**src/rtl/pc_update_unit_pkg.sv**
```systemverilog
// rtl/pc_update_unit_pkg.sv - cpu_pkg: opcodes, ALU ops, instruction fields, PC FSM encoding
package cpu_pkg;

  localparam int PC_WIDTH = 32;
  localparam logic [31:0] RESET_PC_DEFAULT = 32'h0000_0000;

  // Opcodes, OPCODE field of the instruction word
  localparam logic [7:0] OP_LOADI = 8'h00;
  localparam logic [7:0] OP_MOV   = 8'h01;
  localparam logic [7:0] OP_ADD   = 8'h02;
  localparam logic [7:0] OP_SUB   = 8'h03;
  localparam logic [7:0] OP_AND   = 8'h04;
  localparam logic [7:0] OP_OR    = 8'h05;
  localparam logic [7:0] OP_J     = 8'h06;
  localparam logic [7:0] OP_BEQ   = 8'h07;

  // ALU operation select
  localparam logic [2:0] ALUOP_FWD = 3'b000;
  localparam logic [2:0] ALUOP_ADD = 3'b001;
  localparam logic [2:0] ALUOP_AND = 3'b010;
  localparam logic [2:0] ALUOP_OR  = 3'b011;

  // Instruction word field positions
  localparam int OPCODE_MSB = 31;
  localparam int OPCODE_LSB = 24;
  localparam int OFFSET_MSB = 23;
  localparam int OFFSET_LSB = 16;
  localparam int SRC1_MSB   = 15;
  localparam int SRC1_LSB   = 8;
  localparam int SRC2_MSB   = 7;
  localparam int SRC2_LSB   = 0;

  // PC sequencing FSM
  typedef enum logic [1:0] {
    S_HOLD  = 2'd0,
    S_RUN   = 2'd1,
    S_STALL = 2'd2
  } pc_state_e;

  // Signed word offset converted to a byte displacement
  function automatic logic [PC_WIDTH-1:0] word_offset_bytes(input logic [7:0] off);
    return {{(PC_WIDTH-10){off[7]}}, off, 2'b00};
  endfunction

endpackage

```
**src/rtl/pc_update_unit_if.sv**
```systemverilog
// rtl/pc_update_unit_if.sv - flow-control inputs and PC outputs between decoder/ALU and PC unit
interface pc_update_unit_if;

  logic        JUMPENABLE;
  logic        BRANCHENABLE;
  logic        ZERO;
  logic [7:0]  OFFSET;
  logic        BUSYWAIT;
  logic [31:0] PC;
  logic        TAKEN;
  logic [31:0] RETIRE_COUNT;

  // Decoder/ALU/memory side
  modport master (
    output JUMPENABLE, BRANCHENABLE, ZERO, OFFSET, BUSYWAIT,
    input  PC, TAKEN, RETIRE_COUNT
  );

  // PC unit side
  modport slave (
    input  JUMPENABLE, BRANCHENABLE, ZERO, OFFSET, BUSYWAIT,
    output PC, TAKEN, RETIRE_COUNT
  );

endinterface

```
**src/rtl/pc_update_unit_target_adder.sv**
```systemverilog
// rtl/pc_update_unit_target_adder.sv - pc_target_adder: sequential and relative-target next PC
module pc_target_adder
  import cpu_pkg::*;
(
  input  logic [PC_WIDTH-1:0] pc_i,
  input  logic [7:0]          offset_i,
  output logic [PC_WIDTH-1:0] seq_o,
  output logic [PC_WIDTH-1:0] tgt_o
);

  // Target is relative to the following instruction; both sums wrap silently
  assign seq_o = pc_i + PC_WIDTH'(4);
  assign tgt_o = seq_o + word_offset_bytes(offset_i);

endmodule

```
**src/rtl/pc_update_unit.sv**
```systemverilog
// rtl/pc_update_unit.sv - program counter with jump/beq redirect and stall; PC_RETIRE_COUNTER_EN adds a retire counter
module pc_update_unit
  import cpu_pkg::*;
#(
  parameter logic [31:0] RESET_PC = RESET_PC_DEFAULT,
  parameter int          PC_W     = 32
) (
  input  logic           CLK,
  input  logic           RESET,
  pc_update_unit_if.slave bus
);

  pc_state_e       state_q, state_d;
  logic [PC_W-1:0] pc_q, pc_d;
  logic            taken_q, taken_d;
  logic [PC_W-1:0] seq;
  logic [PC_W-1:0] tgt;
  logic            redirect;
  logic            advance;

  pc_target_adder u_target_adder (
    .pc_i     (pc_q),
    .offset_i (bus.OFFSET),
    .seq_o    (seq),
    .tgt_o    (tgt)
  );

  // Jump wins over branch when both are raised, which folds naturally into the OR
  assign redirect = bus.JUMPENABLE | (bus.BRANCHENABLE & bus.ZERO);

  // Next state and next PC; flow inputs only matter in a cycle that advances
  always_comb begin
    state_d = state_q;
    pc_d    = pc_q;
    taken_d = 1'b0;
    advance = 1'b0;
    case (state_q)
      S_HOLD:  state_d = S_RUN;
      S_RUN: begin
        if (bus.BUSYWAIT) state_d = S_STALL;
        else              advance = 1'b1;
      end
      S_STALL: begin
        if (!bus.BUSYWAIT) begin
          advance = 1'b1;
          state_d = S_RUN;
        end
      end
      default: state_d = S_HOLD;
    endcase
    if (advance) begin
      pc_d    = redirect ? tgt : seq;
      taken_d = redirect;
    end
  end

  // State, PC and redirect pulse registers; reset dominates everything
  always_ff @(posedge CLK) begin
    if (RESET) begin
      state_q <= S_HOLD;
      pc_q    <= RESET_PC;
      taken_q <= 1'b0;
    end else begin
      state_q <= state_d;
      pc_q    <= pc_d;
      taken_q <= taken_d;
    end
  end

  assign bus.PC    = pc_q;
  assign bus.TAKEN = taken_q;

`ifdef PC_RETIRE_COUNTER_EN
  logic [31:0] retire_q;

  // Count every advance, taken or not; wraps at 2^32
  always_ff @(posedge CLK) begin
    if (RESET)        retire_q <= 32'h0;
    else if (advance) retire_q <= retire_q + 32'd1;
  end

  assign bus.RETIRE_COUNT = retire_q;
`else
  assign bus.RETIRE_COUNT = 32'h0;
`endif

endmodule

```
**src/flat_wrapper.sv**
```systemverilog
// flat-port wrapper written by rule: the top's interface ports become plain ports
module pc_update_unit_flat import cpu_pkg::*;
#(
  parameter logic [31:0] RESET_PC = RESET_PC_DEFAULT,
  parameter int          PC_W     = 32
)
  (CLK, RESET, bus_JUMPENABLE, bus_BRANCHENABLE, bus_ZERO, bus_OFFSET, bus_BUSYWAIT, bus_PC, bus_TAKEN, bus_RETIRE_COUNT);
  pc_update_unit_if bus_i ();
  input  logic CLK;
  input  logic RESET;
  input wire logic [$bits(bus_i.JUMPENABLE)-1:0] bus_JUMPENABLE;
  input wire logic [$bits(bus_i.BRANCHENABLE)-1:0] bus_BRANCHENABLE;
  input wire logic [$bits(bus_i.ZERO)-1:0] bus_ZERO;
  input wire logic [$bits(bus_i.OFFSET)-1:0] bus_OFFSET;
  input wire logic [$bits(bus_i.BUSYWAIT)-1:0] bus_BUSYWAIT;
  output wire logic [$bits(bus_i.PC)-1:0] bus_PC;
  output wire logic [$bits(bus_i.TAKEN)-1:0] bus_TAKEN;
  output wire logic [$bits(bus_i.RETIRE_COUNT)-1:0] bus_RETIRE_COUNT;
  assign bus_i.JUMPENABLE = bus_JUMPENABLE;
  assign bus_i.BRANCHENABLE = bus_BRANCHENABLE;
  assign bus_i.ZERO = bus_ZERO;
  assign bus_i.OFFSET = bus_OFFSET;
  assign bus_i.BUSYWAIT = bus_BUSYWAIT;
  assign bus_PC = bus_i.PC;
  assign bus_TAKEN = bus_i.TAKEN;
  assign bus_RETIRE_COUNT = bus_i.RETIRE_COUNT;
  pc_update_unit #(.RESET_PC(RESET_PC), .PC_W(PC_W)) u_core (.CLK(CLK), .RESET(RESET), .bus(bus_i));
endmodule
```
**config.mk**
```make
export PLATFORM = asap7
export DESIGN_NAME = pc_update_unit_flat
export DESIGN_NICKNAME = d
export VERILOG_FILES = /design/src/rtl/pc_update_unit_pkg.sv /design/src/rtl/pc_update_unit_if.sv /design/src/rtl/pc_update_unit_target_adder.sv /design/src/rtl/pc_update_unit.sv /design/src/flat_wrapper.sv
export SDC_FILE = /design/constraint.sdc
export NUM_CORES = 1
export LEC_CHECK = 0
export BUFFER_PORTS_ARGS = -buffer_cell BUFx2_ASAP7_75t_R
export CAP_MARGIN = 20
export CORE_MARGIN = 1.2
export CORE_UTILIZATION = 50
export CORNER = TC
export CTS_BUF_LIST = BUFx4_ASAP7_75t_R BUFx8_ASAP7_75t_R BUFx16f_ASAP7_75t_R
export DETAILED_ROUTE_END_ITERATION = 10
export PLACE_DENSITY = 0.71
export SETUP_SLACK_MARGIN = 15.0
export SYNTH_ARGS = -nofsm -noshare
export SYNTH_HDL_FRONTEND = slang
export SYNTH_SLANG_ARGS = --single-unit
```
**constraint.sdc**
```tcl
# times in ps, capacitances in fF
create_clock -name CLK -period 630 [get_ports CLK]
set_input_delay 94.5 -clock CLK [delete_from_list [all_inputs] [get_ports CLK]]
set_output_delay 94.5 -clock CLK [all_outputs]
set_load 3 [all_outputs]
```
Word level (Yosys, flattened, before mapping)
Index checks and enable logic that the tools add are counted.

Flip-flop bits (word level): 35. Input bits: 14. Output and inout bits: 65. Word-level logic and storage cells: 22.

Add/sub/neg operators: 2. Equality and inequality tests: 4. Mux-type cells: 6. Bitwise gates (word level): 3. Reduce and logical (&&, ||, !) cells: 4.

Operator list (number): 32-bit by 3-bit adder with 32-bit output (second input constant) (1); 32-bit adder (1); 32-bit 2-to-1 mux (1); 2-bit case mux with 3 select lines (1); 2-bit 2-to-1 mux (2); 2-bit inequality test (second input constant) (2); 2-bit OR reduction (2); 2-bit by 1-bit equality test with 1-bit output (second input constant) (1); 2-bit equality test (second input constant) (1); 2-bit logical NOT (1); 1-bit 2-to-1 mux (2); 2-bit AND reduction (1); 1-bit AND (1); 1-bit NOT (1); 1-bit bitwise OR (1).

Depth between registers and ports, before layout
Depth after elaboration: 5. Mapped depth: 15. Mapped depth without buffers: 14.

Cells and area by module
A second synthesis with hierarchy kept.

Cell total of the unflattened synthesis: 691. Area total of the unflattened synthesis: 78.426 um2.

By module, submodules not included: pc_target_adder (times used 1, cells an instance 433, area each 46.948 um2, sequential area each 0.000 um2); pc_update_unit (times used 1, cells an instance 258, area each 31.478 um2, sequential area each 10.206 um2).

Worst setup path before layout
OpenSTA, ideal clock, no wires.

Kind: input to register. Start point: input bus_OFFSET[0]. End point: register u_core.pc_q[31] (netlist: u_core.bus.PC[31]). Setup time: 5.7 ps. Arrival time: 500.1 ps. Data required time: 624.3 ps. Path slack: 124.2 ps. Cell stages on the path: 12. Path buffers: 0. Path through: NAND2x1 -> FAx1 -> FAx1 -> AOI221x1 -> OR4x1 -> OA211x2 -> OA31x2 -> AO21x1 -> AO33x2 -> OA33x2 -> AND5x1 -> AO21x2.

Word-level cells in the longest chain between the ends: 2.

Ends and longest elaborated chain: start, declared (line flat_wrapper.sv:14) `input wire logic [$bits(bus_i.OFFSET)-1:0] bus_OFFSET;`; 32-bit adder (line pc_update_unit_target_adder.sv:13) `assign tgt_o = seq_o + word_offset_bytes(offset_i);`; 32-bit 2-to-1 mux (line pc_update_unit.sv:52) `pc_d = redirect ? tgt : seq;`; end signal, assigned (line pc_update_unit.sv:65) `pc_q <= pc_d;`; end, declared (line pc_update_unit.sv:14) `logic [PC_W-1:0] pc_q, pc_d;`.

Every way passes these cells. A chain may end at the register's enable or synchronous reset.

Final worst setup path
Start point: register u_core.pc_q[2] (netlist: u_core.bus.PC[2]). End point: register u_core.pc_q[31] (netlist: u_core.bus.PC[31]).

Word-level cells in the longest chain between the ends: 3.

Ends and longest elaborated chain: 32-bit by 3-bit adder with 32-bit output * (line pc_update_unit_target_adder.sv:12) `assign seq_o = pc_i + PC_WIDTH'(4);`; 32-bit adder (line pc_update_unit_target_adder.sv:13); 32-bit 2-to-1 mux * (line pc_update_unit.sv:52).

Every way passes the cells marked *; elsewhere a longest branch is shown, timed or not.

==> results.md <==
* Critical Path AT at 615 ps
* Remaining DRCs at 0
* Post-CTS sizing at 0
* Combinational Power Share at 52.4%
* Final worst slack at 62.6 ps
* Fill cell count at 784
* Die width at 14.6 um
* DR vias/cell at 7.82
* CTS Sinks at 33
* Syn Inst Count at 675
* Area of the die at 215 um2
* Synth area leader: XNOR2x2
* Crit share post-route at 90.1%
* Largest net degree at the start of global routing at 48
* Post-Route WL at 1720 um
* I/O Pins at 79
* CTS H-tree lvls at 2
* Slew @ Worst Pin at 232 ps
* Vias in the first global route at 5485
* Slew headroom at 27.4%
* # Post-CTS Setup Buffers at 0
* Max VDD drop at 1100 uV
* CTS max path bufs at 2
* Layout Skew at 4.33 ps
* Tot GR Track Use at 9.70%
* First-pass GRT wire length at 2700 um
* Fmax at 1.76 GHz
* Avg Inst Size Synth at 0.111 um2
* Hold_buf cts at 0
* Setup CP Type: flop to flop
* Asr flop ratio synth at 0%
* Total CTS buffers at 5
* Avg WL per Cell at 2.22 um
* Post-place instance area at 77.0 um2
* Seq pwr share at 25.0%
* Total of max-cap violations at 0
* Routability cong. at 0.594
* DR pass1 iterations at 3
* P_sw at 124 uW
* Synth top area share at 13.3%
* Cell variety after synth at 46
* HP Class: primary input to flop
* Flops & latches, synth at 33
* Ys flop type: DFFHQNx1
* Die Y at 14.6 um
* Total grt overflow at 0
* CP startpoint kind: flop
* Mapped cell area at 75.0 um2
* Row cnt at 44
* Count leader, synth: BUFx2
* Setup TNS at 0 ps
* Final HPWL DP at 1300 um
* Port Buffer Count at 44
* Via count at 6070
* Starting DRT DRC Count at 107
* Clock Power Share at 22.6%
* Register area share after synthesis at 12.8%
* Core Region at 145 um2
* Share of cells above drive strength 1 at 35.3%
* Fin area at 78.4 um2
* RSZ-0062 raised after global routing: false
* Final cell count without fillers at 776
* Clock Latency Late Sink at 60 ps
* Final Hold Fails at 0
* Layout Nets at 703
* Routed Antenna Nets at 0
* Area delta synth->final at 4.61%
* Yosys warns at 1
* Period minus WS final at 567 ps
* Pwr dens at 4130 nW/um2
* # diodes at 0
* Worst Setup End Kind: flop
* CTS Root Cell: BUFx4
* Max-slew violations at 0
* Final count of negative-setup-slack endpoints at 0
* Top cells by area, synth: XNOR2x2 13%, DFFHQNx1 13%, BUFx2 7.5%
* Outcome: finished clean
* DP Cell Count at 768
* Pleak at 0.0646 uW
* Top cells by count, synth: 77 x BUFx2, 62 x XNOR2x2, 52 x INVx1
* Worst hold slack at 57.1 ps
* Pint at 200 uW
* Worst Path Required at 677 ps
* CP max FO at 12
* Pre-CTS setup slack at 64.9 ps
* Starting Density at 51.7%
* CTS tree: done
* Switching Fraction at 38.3%
* Clk pin slew, worst setup/hold paths at 26 ps
-- flip-flops by register name, indices dropped and copies added (netlist names) --
name and flops:
u_core.bus.PC 30, u_core.state_q 2, u_core.bus.TAKEN 1
-- layout make-up --
| class | instances | area, um2 | area share, % |
|---|---|---|---|
| tie | 34 | 1.49 | 1.90 |
| timing repair buffer | 55 | 4.23 | 5.39 |
| multi-input combinational | 506 | 56.8 | 72.4 |
| sequential | 33 | 9.62 | 12.3 |
| tap | 88 | 2.57 | 3.27 |
| clock buffer | 8 | 1.47 | 1.88 |
| inverter | 52 | 2.27 | 2.90 |
-- critical path: stages, from the launching register on --
cell      delay (ps)
DFFHQNx1          81
OR4x1             81
OR4x1             66
BUFx3             37
OR2x2             28
NAND2x1           23
XNOR2x2           54
NOR2x1            23
AND4x1            33
AO33x2            33
OA33x2            31
AND5x1            42
AO21x2            19
-- layer usage --
metal	wire length [um]	part of all wire, %	vias up	global-route usage [%]
M7	0	0	-	0
M6	0	0	0	0
M5	60	3.5	0	2.46
M4	177	10	57	2.08
M3	865	50	401	20.3
M2	621	36	3274	21.9
M1	-	-	2338	-
-- stage by stage --
stage / util, % / power [uW]
6_report: 54.1 / 324
5_1_grt: 54.1 / 334
4_1_cts: 54.1 / 324
3_5_place_dp: 53.1 / 252
3_3_place_gp: 53.1 / 251
2_1_floorplan: - / 236
-- power groups by stage --
| stage | combinational, uW | clock, uW | sequential [uW] |
|---|---|---|---|
| finish | 170 | 73.4 | 80.9 |
| global placement | 168 | 0 | 83.2 |
| global route | 177 | 75.5 | 81.6 |
| CTS | 169 | 73.9 | 80.8 |
| detailed placement | 169 | 0 | 83.4 |
| floorplan | 159 | 0 | 77.0 |
-- cell families after synthesis --
logic type / Yosys count / share of synthesized area (%)
AND/OR/NAND/NOR: 267 / 34.1
AO/OA/AOI/OAI: 170 / 26.8
buffers and inverters: 135 / 11.4
XOR/XNOR: 65 / 13.9
flip-flops: 33 / 12.8
adder cells (fa/ha/maj): 4 / 0.894
other: 1 / 0.0583
-- cells in the final DEF, fill, tap and decap left out, drive strengths merged, types with 3 or more instances in the layout --
| master | n |
|---|---|
| OR5 | 10 |
| AO32 | 5 |
| AND2 | 28 |
| AO21 | 45 |
| TIELO | 34 |
| OAI22 | 4 |
| AOI21 | 10 |
| NOR3 | 7 |
| AO22 | 4 |
| BUF | 63 |
| OA211 | 23 |
| NAND2 | 44 |
| OR4 | 24 |
| OR2 | 22 |
| AND5 | 5 |
| DFFHQN | 33 |
| OAI21 | 21 |
| OA31 | 4 |
| AO221 | 7 |
| AOI211 | 6 |
| AND4 | 14 |
| AOI221 | 3 |
| NOR2 | 33 |
| INV | 52 |
| XNOR2 | 63 |
| OA21 | 29 |
| OR3 | 42 |
| NAND3 | 10 |
| AND3 | 28 |
-- final timing paths --
| check | startpoint | to | slack [ps] | cells past startpoint |
|---|---|---|---|---|
| worst max-delay path | u_core.bus.PC[2] | u_core.bus.PC[31] | 63 | 12 |
| worst min-delay path | bus_BUSYWAIT | u_core.state_q[1] | 57 | 2 |
| worst max register to register | u_core.bus.PC[2] | u_core.bus.PC[31] | 63 | 12 |
| worst min register to register | u_core.bus.PC[4] | u_core.bus.PC[4] | 75 | 1 |
Note: power is estimated with default switching activity, not from simulation.
